### config.mk
export PLATFORM = asap7
export DESIGN_NAME = pipe_hazard_ctrl
export DESIGN_NICKNAME = d
export VERILOG_FILES = /design/src/rtl/pipe_hazard_ctrl.sv
export SDC_FILE = /design/constraint.sdc
export NUM_CORES = 1
export LEC_CHECK = 0
export BUFFER_PORTS_ARGS = -buffer_cell BUFx2_ASAP7_75t_R
export CAP_MARGIN = 20
export CORE_UTILIZATION = 35
export CORNER = BC
export DETAILED_ROUTE_END_ITERATION = 10
export PLACE_DENSITY_LB_ADDON = 0.1
export SYNTH_ARGS = -nofsm -noshare
export SYNTH_HDL_FRONTEND = slang
export SYNTH_SLANG_ARGS = --single-unit
### constraint.sdc
# times in ps, capacitances in fF
create_clock -name clk -period 360 [get_ports clk]
set_clock_uncertainty 10 [all_clocks]
set_input_delay 54 -clock clk [delete_from_list [all_inputs] [get_ports clk]]
set_output_delay 54 -clock clk [all_outputs]
set_load 2 [all_outputs]
### src/rtl/pipe_hazard_ctrl.sv
// pipe_hazard_ctrl: stall/flush scheduler for the F/D/E/M/RB pipeline.
// Detects load-use hazards, applies branch redirect flushes, and sequences
// multi-cycle data-memory accesses in M. A memory access that runs too long
// is latched as a sticky fault. A saturating counter records the number of
// cycles in which the PC was held.
module pipe_hazard_ctrl #(
    parameter int unsigned TIMEOUT_CYC = 255,
    parameter int unsigned CNT_W       = 32
) (
    input  logic             clk,
    input  logic             rst,
    input  logic [4:0]       rs1_addr_D,
    input  logic [4:0]       rs2_addr_D,
    input  logic             rs1_used_D,
    input  logic             rs2_used_D,
    input  logic [4:0]       rd_waddr_E,
    input  logic             rd_wen_E,
    input  logic             mem_read_E,
    input  logic             branch_taken_E,
    input  logic             mem_req_M,
    input  logic             dmem_ready,
    output logic             dmem_valid,
    output logic             stall_F,
    output logic             stall_D,
    output logic             stall_E,
    output logic             stall_M,
    output logic             flush_D,
    output logic             flush_E,
    output logic             bubble_RB,
    output logic             mem_fault,
    output logic [CNT_W-1:0] stall_cnt
);

    typedef enum logic [1:0] {
        RUN      = 2'd0,
        MEM_WAIT = 2'd1,
        FAULT    = 2'd2
    } state_t;

    localparam logic [15:0]      TIMEOUT_LIM = 16'(TIMEOUT_CYC);
    localparam logic [CNT_W-1:0] CNT_ONE     = CNT_W'(1);

    state_t      state;
    logic [15:0] wait_cnt;
    logic        mem_stall;
    logic        load_use;

    // Load-use hazard: a load in E writes a register that the D instruction reads.
    // Writes to x0 are architecturally discarded, so they never create a hazard.
    always_comb begin
        load_use = 1'b0;
        if (mem_read_E && rd_wen_E && (rd_waddr_E != 5'd0)) begin
            load_use = (rs1_used_D && (rs1_addr_D == rd_waddr_E)) ||
                       (rs2_used_D && (rs2_addr_D == rd_waddr_E));
        end
    end

    // Memory stall is active whenever the access in M has not completed this cycle.
    always_comb begin
        unique case (state)
            RUN:      mem_stall = mem_req_M && !dmem_ready;
            MEM_WAIT: mem_stall = !dmem_ready;
            default:  mem_stall = 1'b0;
        endcase
    end

    // Control outputs, in priority order: fault, memory stall, redirect, load-use.
    // A redirect seen under a memory stall is not lost: E is frozen, so
    // branch_taken_E is still present in the release cycle and flushes then.
    always_comb begin
        dmem_valid = 1'b0;
        stall_F    = 1'b0;
        stall_D    = 1'b0;
        stall_E    = 1'b0;
        stall_M    = 1'b0;
        flush_D    = 1'b0;
        flush_E    = 1'b0;
        bubble_RB  = 1'b0;
        if (state == FAULT) begin
            stall_F   = 1'b1;
            stall_D   = 1'b1;
            stall_E   = 1'b1;
            stall_M   = 1'b1;
            bubble_RB = 1'b1;
        end else begin
            dmem_valid = (state == MEM_WAIT) ? 1'b1 : mem_req_M;
            if (mem_stall) begin
                stall_F   = 1'b1;
                stall_D   = 1'b1;
                stall_E   = 1'b1;
                stall_M   = 1'b1;
                bubble_RB = 1'b1;
            end else if (branch_taken_E) begin
                flush_D = 1'b1;
                flush_E = 1'b1;
            end else if (load_use) begin
                stall_F = 1'b1;
                stall_D = 1'b1;
                flush_E = 1'b1;
            end
        end
    end

    // Memory access sequencer with timeout; FAULT is left only through reset.
    always_ff @(posedge clk or posedge rst) begin
        if (rst) begin
            state     <= RUN;
            wait_cnt  <= '0;
            mem_fault <= 1'b0;
        end else begin
            unique case (state)
                RUN: begin
                    if (mem_req_M && !dmem_ready) begin
                        state    <= MEM_WAIT;
                        wait_cnt <= 16'd1;
                    end
                end
                MEM_WAIT: begin
                    if (dmem_ready) begin
                        state    <= RUN;
                        wait_cnt <= '0;
                    end else if (wait_cnt == TIMEOUT_LIM) begin
                        state     <= FAULT;
                        mem_fault <= 1'b1;
                    end else begin
                        wait_cnt <= wait_cnt + 16'd1;
                    end
                end
                default: begin
                    state <= FAULT;
                end
            endcase
        end
    end

    // Saturating count of cycles in which the PC is held.
    always_ff @(posedge clk or posedge rst) begin
        if (rst) begin
            stall_cnt <= '0;
        end else if (stall_F && (stall_cnt != '1)) begin
            stall_cnt <= stall_cnt + CNT_ONE;
        end
    end

endmodule

==> impl_metrics.env, run 1 <==
export IMPL_crit_required_ps=381
export IMPL_antenna_cells=0
export IMPL_drive_gt1_share_pct=35.79
export IMPL_path_max_fanout=30
export IMPL_hpwl_um=563.2
export IMPL_seqCellArea_sq_um=19.33
export IMPL_vdd_ir_drop_max_v=0.006336
export IMPL_vias=2826
export IMPL_ant_nets=0
export IMPL_multi_input_area_sq_um=19.71
export IMPL_slew_headroom_pct=63.47
export IMPL_cp_buffers_inverters=0
export IMPL_r2r_slack_ps=32
export IMPL_critPathTopFamily="simple AND/OR/NAND/NOR gates"
export IMPL_ys_ff_latch=51
export IMPL_cts_hold_buf=0
export IMPL_cpPeakStageDelay_ps=56
export IMPL_vias_per_cell=5.962
export IMPL_maxCapViolCount=0
export IMPL_grt_pass1_wl_um=1254
export IMPL_grt_pass1_vias=2779
export IMPL_syn_instance_count=279
export IMPL_final_util_pct=43.60
export IMPL_worstReg2RegStart="stall_cnt[2]"
export IMPL_grt_max_degree=52
export IMPL_clockBufferDepth=2
export IMPL_slowest_stage="DFFASRHQNx1"
export IMPL_final_common_cell="BUFx2"
export IMPL_clock_sinks=51
export IMPL_endpoint_kind="flop"
export IMPL_avgSynthCellArea_sq_um=0.1502
export IMPL_min_from="mem_fault"
export IMPL_cts_setup_buffers=0
export IMPL_cts_resized=0
export IMPL_final_cell_mix="64 x BUFx2, 51 x DFFASRHQNx1, 51 x TIEHIx1"
export IMPL_setup_viol_count_final=0
export IMPL_cts_tree="built"
export IMPL_num_rows=40
export IMPL_finalHoldViolations=0
export IMPL_gr_total_overflow=0
export IMPL_route_detailed_drc=0
export IMPL_fin_crit_sh_pct=91.24
export IMPL_cts_max_level=2
export IMPL_fill_cells=617
export IMPL_ys_seq_area_share_pct=46.14
export IMPL_core_area_sq_um=117.8
export IMPL_dieArea_sq_um=167.5
export IMPL_syn_to_final_growth_pct=22.58
export IMPL_cp_common_cell="OR5x1"
export IMPL_wl_um=750
export IMPL_cp_start_kind="flop"
export IMPL_wl_per_cell_um=1.582
export IMPL_firstDrtPassIters=3
export IMPL_start_util_pct=35.57
export IMPL_nNetsFinal=417
export IMPL_place_congestion=0.5101
export IMPL_die_w_um=12.94
export IMPL_hold_depth=1
export IMPL_rr_endpoint="stall_cnt[21]"
export IMPL_arrival_ps=350
export IMPL_drv_slew=0
export IMPL_port_buffers=64
export IMPL_drtIter0Drc=48
export IMPL_io_pins=65
export IMPL_reg2regPathDepth=7
export IMPL_numCtsBuffers=5
export IMPL_cts_root_buffer="BUFx4"
export IMPL_netlist_area_sq_um=41.90
export IMPL_leakage_nw=29.36
export IMPL_groute_usage_overall_pct=5.676
export IMPL_path_clk_slew_ps=21
export IMPL_yosys_warnings=1
export IMPL_status="finished, final reports clean"
export IMPL_powerDensity_nw_per_um2=8854
export IMPL_hp_class="flop to flop"
export IMPL_hold_end="mem_fault"
export IMPL_fmax_mhz=3045
export IMPL_worstSetupPathType="flop to flop"
export IMPL_die_h_um=12.94
export IMPL_worstMarginPinSlew_ps=116.9
export IMPL_rsz0062_at_grt="false"
export IMPL_insertion_delay_ps=44
export IMPL_fin_tns_setup_ps=0
export IMPL_path_cells="OR5x1, OR3x1, OR5x1, NOR2x1, AO21x2, OR5x1, XNOR2x1"
export IMPL_synth_distinct_cells=30
export IMPL_period_minus_slack_ps=328.5
export IMPL_finalPower_w=0.0004548
logic make-up (layout without fill, tap and decap cells):
| kind of cell | after synthesis | in the layout | synth area share, % |
|---|---|---|---|
| buf+inv | 53 | 118 | 6.715 |
| compound gates | 24 | 24 | 6.367 |
| flops | 51 | 51 | 46.14 |
| xor+xnor | 36 | 36 | 14.13 |
| fa+ha+maj | 1 | 1 | 0.3132 |
| other cells | 1 | 51 | 0.1044 |
| simple gates | 113 | 113 | 26.24 |
worst max-delay path by stage:
stage,from,to,slack (ps),depth (start not counted)
CTS,stall_cnt[2],stall_cnt[17],35,7
finish,stall_cnt[2],stall_cnt[21],32,7
global route,stall_cnt[2],stall_cnt[17],22,7
global placement,stall_cnt[2],stall_cnt[17],41,7
floorplan,stall_cnt[2],stall_cnt[17],86,9
detailed placement,stall_cnt[2],stall_cnt[17],38,7
synthesized netlist by cell type:
cell type    count  area [sq um]
AND4x1           5        0.5103
OA211x2          3        0.3499
NAND2x1         17         1.487
AOI211x1         1        0.1750
XNOR2x1         10         1.750
BUFx2            5        0.3645
OAI21x1          8        0.9331
INVx1           44         1.925
OR3x1           16         1.400
OR2x2            5        0.4374
DFFASRHQNx1     51         19.33
OR5x1           10         1.166
OR5x2            1        0.1312
AO21x1           3        0.2624
BUFx3            1       0.08748
MAJx2            1        0.1312
BUFx6f           3        0.4374
OR3x2            5        0.5103
NOR3x1           2        0.3208
OA21x2           6        0.6124
NOR3x2           1        0.2916
NOR2x1           4        0.3499
AOI21x1          2        0.2333
AND3x1          10        0.8748
OR4x1           19         1.939
AND2x2          18         1.575
XOR2x2           4        0.6415
TIEHIx1          1       0.04374
XNOR2x2         22         3.528
AO21x2           1        0.1021
power by group:
| group | switching (W) | total [W] | internal, W |
|---|---|---|---|
| sequential | 0.0000188 | 0.000204 | 0.000185 |
| clock | 0.0000700 | 0.000136 | 0.0000662 |
| combinational | 0.0000542 | 0.000114 | 0.0000602 |
| total | 0.000143 | 0.000455 | 0.000312 |
area by class of cell:
type	count	area share, %
Inverter	44	3.747
Tie cell	51	4.343
Clock buffer	7	1.788
Sequential cell	51	37.64
Multi-Input combinational cell	174	38.38
Tap cell	80	4.542
Clock inverter	1	0.1419
Timing Repair Buffer	66	9.424
layer usage:
metal	vias up	routed length, um	track usage [%]
M2	1558	295	12.49
M5	0	30	1.705
M4	37	71	2.608
M6	0	0	0
M7	-	0	0
M1	1090	-	-
M3	141	352	11.16
flip-flops by register name (all words and copies together) (netlist names):
| signal | count |
|---|---|
| wait_cnt | 16 |
| mem_fault | 1 |
| state | 2 |
| stall_cnt | 32 |
metrics by stage:
step / std cells / hold WS (ps) / instance area, sq um / setup WS (ps)
after floorplan: 329 / 26.03 / 44.09 / 85.71
after global placement: 466 / 27.21 / 50.37 / 41.11
after detailed placement: 466 / 27.32 / 50.37 / 37.64
after CTS: 474 / 27.89 / 51.37 / 35.45
after global routing: 474 / 29.40 / 51.37 / 22.28
final: 474 / 27.91 / 51.37 / 31.55
No activity file was read; power rests on OpenSTA's default activity.
==> run 2, diff against run 1 <==
--- a/config.mk
+++ b/config.mk
@@ -11,6 +11,8 @@
 export CORNER = BC
 export DETAILED_ROUTE_END_ITERATION = 10
 export PLACE_DENSITY_LB_ADDON = 0.1
+export RECOVER_POWER = 100
+export REMOVE_ABC_BUFFERS = 1
 export SYNTH_ARGS = -nofsm -noshare
 export SYNTH_HDL_FRONTEND = slang
 export SYNTH_SLANG_ARGS = --single-unit
==> constraint.sdc (replaced) <==
# times in ps, capacitances in fF
create_clock -name clk -period 360 [get_ports clk]
set_clock_uncertainty 10 [all_clocks]
set_input_delay 54 -clock clk [delete_from_list [all_inputs] [get_ports clk]]
set_output_delay 54 -clock clk [all_outputs]
set_load 0.5 [all_outputs]
==> run 2 against run 1 <==
Flip-flop and latch count did not move. Non-clock buffer count unchanged. Critical path depth unchanged. Die area did not move. Global-route usage hardly changed. First-iteration DRC count is 21% lower. Routed wire length fell by 0.93%. Sequential share of layout area increased by 0.075 points. Clock-buffer cell count did not move. Final cell count did not move. Register-to-register slack got worse by 2 ps. Hold slack lost 0.19 ps. Largest cell class unchanged. Highest routed layer unchanged.
==> impl_metrics.env, run 2 (same netlist as run 1, synthesis figures left out) <==
export IMPL_status="finished, final reports clean"
export IMPL_place_congestion=0.5253
export IMPL_path_clk_slew_ps=22
export IMPL_worstSetupPathType="flop to flop"
export IMPL_syn_to_final_growth_pct=22.34
export IMPL_drtIter0Drc=38
export IMPL_place_inst=466
export IMPL_cts_setup_buffers=0
export IMPL_reg_largest_list="stall_cnt: 32 flops, wait_cnt: 16 flops, state: 2 flops"
export IMPL_largest_register="stall_cnt"
export IMPL_leakage_nw=29.24
export IMPL_cts_hold_buf=0
export IMPL_hpwl_um=565.2
export IMPL_nNetsFinal=417
export IMPL_maxCapViolCount=0
export IMPL_clockBufferDepth=2
export IMPL_cts_max_level=2
export IMPL_fin_tns_setup_ps=0
export IMPL_rsz0062_at_grt="false"
export IMPL_cts_tree="built"
export IMPL_layoutNonFillerInstCount=474
export IMPL_ant_nets=0
export IMPL_grt_max_degree=52
export IMPL_clock_sinks=51
export IMPL_groute_usage_overall_pct=5.709
export IMPL_slew_headroom_pct=48.74
export IMPL_path_max_fanout=30
export IMPL_seqCellArea_sq_um=19.33
export IMPL_finalPower_w=0.0004372
export IMPL_route_detailed_drc=0
export IMPL_vdd_ir_drop_max_v=0.003857
export IMPL_cp_common_cell="OR5x1"
export IMPL_path_cells="OR5x1, OR3x1, OR5x1, NOR2x1, AO21x2, OR5x1, XNOR2x1"
export IMPL_start_util_pct=35.57
export IMPL_gr_total_overflow=0
export IMPL_wl_um=743
export IMPL_fmax_mhz=3030
export IMPL_crit_required_ps=381
export IMPL_largest_reg_flops=32
export IMPL_cts_resized=0
export IMPL_m2_length_um=305
export IMPL_dr_wl_m4_um=72
export IMPL_arrival_ps=351
export IMPL_multi_input_area_sq_um=19.71
export IMPL_fill_cells=659
export IMPL_die_h_um=12.94
export IMPL_top_layer="M5"
export IMPL_cp_start_kind="flop"
export IMPL_wl_per_cell_um=1.568
export IMPL_drive_gt1_share_pct=35.79
export IMPL_io_pins=65
export IMPL_die_w_um=12.94
export IMPL_cpPeakStageDelay_ps=56
export IMPL_finalHoldViolations=0
export IMPL_insertion_delay_ps=45
export IMPL_fin_crit_sh_pct=91.69
export IMPL_final_common_cell="BUFx2"
export IMPL_period_minus_slack_ps=330.1
export IMPL_powerDensity_nw_per_um2=8528
export IMPL_grt_pass1_wl_um=1251
export IMPL_firstDrtPassIters=3
export IMPL_antenna_cells=0
export IMPL_num_rows=40
export IMPL_grt_pass1_vias=2663
export IMPL_cts_root_buffer="BUFx4"
export IMPL_slowest_stage="DFFASRHQNx1"
export IMPL_vias=2778
export IMPL_worstMarginPinSlew_ps=164.0
export IMPL_drv_slew=0
export IMPL_setup_viol_count_final=0
export IMPL_final_cell_mix="66 x BUFx2, 51 x DFFASRHQNx1, 51 x TIEHIx1"
export IMPL_dieArea_sq_um=167.5
export IMPL_numCtsBuffers=5
export IMPL_m3_length_um=340
export IMPL_core_area_sq_um=117.8
export IMPL_vias_per_cell=5.861
export IMPL_port_buffers=64
export IMPL_hp_class="flop to flop"
export IMPL_endpoint_kind="flop"
run 2: changes by cell type in the layout (fill, tap and decap cells not counted):
cell	change
BUFx2	+2
BUFx3	-1
BUFx8	-1
INVx3	-1
INVx4	+1
run 2: report_power, final:
part | leakage, nW | switching [W] | internal, W
clock network | 0.718 | 0.0000699 | 0.0000576
logic | 22.6 | 0.0000454 | 0.0000598
registers | 5.97 | 0.0000190 | 0.000185
run 2: path summary, 6_finish.rpt:
kind | start | to | slack, ps | cells after the start
worst min register to register | mem_fault | mem_fault | 28 | 1
worst min-delay path | mem_fault | mem_fault | 28 | 1
worst max register to register | stall_cnt[2] | stall_cnt[4] | 30 | 7
worst max-delay path | stall_cnt[2] | stall_cnt[4] | 30 | 7
min in group asynchronous | rst | stall_cnt[15] | 51 | 3
max in group asynchronous | rst | wait_cnt[4] | 262 | 3
run 2: final cells by class:
cell class              instances  share of cell area [%]
flip-flops and latches         51                   37.71
clock buffers                   7                   1.593
inverters                      44                   3.754
multi-input cells             174                   38.45
tie cells                      51                   4.352
clock inverters                 1                  0.1706
well taps                      80                   4.551
repair buffers                 66                   9.414
run 2: worst max-delay path, delay by kind of cell (launching register included):
family | cells | cell delay [ps]
compound gates | 1 | 47
xor+xnor | 1 | 16
flops | 1 | 56
simple gates | 5 | 179
run 2: metal layers:
layer / up-vias / global-route usage (%)
M1: 1090 / -
M2: 1537 / 12.99
M3: 122 / 10.49
M4: 29 / 2.991
M5: 0 / 1.854
M6: 0 / 0
M7: - / 0
run 2: per-stage QoR:
stage | utilization (%) | setup WS [ps] | hold slack, ps | area (sq um)
6_report | 43.51 | 29.93 | 27.72 | 51.26
2_1_floorplan | - | 39.54 | 26.03 | 43.20
3_3_place_gp | 42.76 | 40.05 | 27.13 | 50.37
4_1_cts | 43.53 | 33.44 | 27.91 | 51.28
5_1_grt | 43.51 | 21.17 | 29.52 | 51.26
3_5_place_dp | 42.76 | 37.00 | 27.67 | 50.37
==> run 3, diff against run 2 <==
--- a/config.mk
+++ b/config.mk
@@ -9,6 +9,7 @@
 export CAP_MARGIN = 20
 export CORE_UTILIZATION = 35
 export CORNER = BC
+export CTS_BUF_LIST = BUFx4_ASAP7_75t_R
 export DETAILED_ROUTE_END_ITERATION = 10
 export PLACE_DENSITY_LB_ADDON = 0.1
 export RECOVER_POWER = 100
==> run 3 against run 2 <==
Combinational power about the same. Final cell count unchanged. Via count increased by 0.14%. Die area unchanged. Non-clock buffer count unchanged. Flip-flop and latch count unchanged. Maximum frequency increased by 0.11%. Core utilization decreased by 0.12 points. Sequential share of layout area increased by 0.11 points. Routed wire length decreased by 0.54%. Critical endpoint unchanged. Largest cell class unchanged.
==> impl_metrics.env, run 3 (same netlist as run 1, synthesis figures left out) <==
export IMPL_status="finished, final reports clean"
export IMPL_syn_to_final_growth_pct=21.99
export IMPL_vias_per_cell=5.869
export IMPL_maxCapViolCount=0
export IMPL_cp_start_kind="flop"
export IMPL_wl_per_cell_um=1.559
export IMPL_nNetsFinal=417
export IMPL_start_util_pct=35.57
export IMPL_fmax_mhz=3033
export IMPL_cts_root_buffer="BUFx4"
export IMPL_crit_required_ps=381
export IMPL_place_congestion=0.5253
export IMPL_finalHoldViolations=0
export IMPL_worstReg2RegStart="stall_cnt[2]"
export IMPL_finalPower_w=0.0004218
export IMPL_drtIter0Drc=41
export IMPL_firstDrtPassIters=3
export IMPL_endpoint_kind="flop"
export IMPL_fin_hold_ws_ps=27.63
export IMPL_grt_pass1_wl_um=1250
export IMPL_ant_nets=0
export IMPL_powerDensity_nw_per_um2=8251
export IMPL_path_max_fanout=30
export IMPL_gr_total_overflow=0
export IMPL_cts_hold_buf=0
export IMPL_antenna_cells=0
export IMPL_rr_endpoint="stall_cnt[4]"
export IMPL_num_rows=40
export IMPL_reg2regPathDepth=7
export IMPL_grt_pass1_vias=2660
export IMPL_final_cell_mix="65 x BUFx2, 51 x DFFASRHQNx1, 51 x TIEHIx1"
export IMPL_fill_cells=660
export IMPL_period_minus_slack_ps=329.7
export IMPL_hold_end="mem_fault"
export IMPL_fin_crit_sh_pct=91.58
export IMPL_die_w_um=12.94
export IMPL_path_clk_slew_ps=20
export IMPL_r2r_slack_ps=30
export IMPL_cts_max_level=2
export IMPL_worstMarginPinSlew_ps=164.1
export IMPL_reg_largest_list="stall_cnt: 32 flops, wait_cnt: 16 flops, state: 2 flops"
export IMPL_clock_sinks=51
export IMPL_dieArea_sq_um=167.5
export IMPL_port_buffers=64
export IMPL_route_detailed_drc=0
export IMPL_cts_tree="built"
export IMPL_cts_setup_buffers=0
export IMPL_worstSetupPathType="flop to flop"
export IMPL_die_h_um=12.94
export IMPL_grt_max_degree=52
export IMPL_largest_reg_flops=32
export IMPL_rsz0062_at_grt="false"
export IMPL_clockBufferDepth=2
export IMPL_vdd_ir_drop_max_v=0.004042
export IMPL_arrival_ps=351
export IMPL_slew_headroom_pct=48.72
export IMPL_io_pins=65
export IMPL_drive_gt1_share_pct=35.79
export IMPL_worstSetupStartpoint="stall_cnt[2]"
export IMPL_hold_depth=1
export IMPL_core_area_sq_um=117.8
export IMPL_hpwl_um=565.2
export IMPL_wl_um=739
export IMPL_hp_class="flop to flop"
export IMPL_numCtsBuffers=5
export IMPL_leakage_nw=29.08
export IMPL_min_from="mem_fault"
export IMPL_setup_viol_count_final=0
export IMPL_groute_usage_overall_pct=5.701
export IMPL_final_common_cell="BUFx2"
export IMPL_cts_resized=0
export IMPL_insertion_delay_ps=45
export IMPL_drv_slew=0
export IMPL_vias=2782
export IMPL_fin_tns_setup_ps=0
export IMPL_largest_register="stall_cnt"
run 3: cell count changes in the layout (fill, tap and decap cells not counted), sizes merged:
cell,before,now
BUF,73,72
INV,45,46
run 3: worst max-delay path by stage:
stage,cells after the start,to
after floorplan,7,stall_cnt[17]
after global placement,7,stall_cnt[4]
after detailed placement,7,stall_cnt[4]
after CTS,7,stall_cnt[17]
after global routing,7,stall_cnt[4]
final,7,stall_cnt[4]
run 3: routing by layer:
layer  GRT usage, %  routed length, um  vias to the layer above
M1                -                  -                     1090
M2            13.02                307                     1553
M3            10.49                337                      114
M4            2.991                 69                       25
M5            1.780                 24                        0
M6                0                  0                        0
M7                0                  0                        -
run 3: stage by stage:
step	util (%)	setup slack, ps	cells	instance area, sq um
3_5_place_dp	42.76	37.00	466	50.37
6_report	43.39	30.31	474	51.12
4_1_cts	43.40	33.44	474	51.13
5_1_grt	43.39	21.47	474	51.12
3_3_place_gp	42.76	40.05	466	50.37
2_1_floorplan	-	39.54	320	43.20
run 3: report_power, final:
group          switching, W  leakage [nW]  internal [W]
sequential        0.0000191          5.97      0.000186
clock             0.0000691         0.554     0.0000428
combinational     0.0000455          22.6     0.0000598
run 3: cell type report:
type	count	area (sq um)	area share, %
multi-input combinational	174	19.71	38.56
sequential	51	19.33	37.82
timing repair buffer	66	4.826	9.441
tap	80	2.333	4.564
tie	51	2.231	4.364
inverter	44	1.925	3.765
clock buffer	6	0.6124	1.198
clock inverter	2	0.1458	0.2852
run 3: worst max-delay path: stages, from the launching register on:
cell         delay, ps
DFFASRHQNx1         56
OR5x1               49
OR3x1               29
OR5x1               54
NOR2x1              12
AO21x2              47
OR5x1               35
XNOR2x1             16
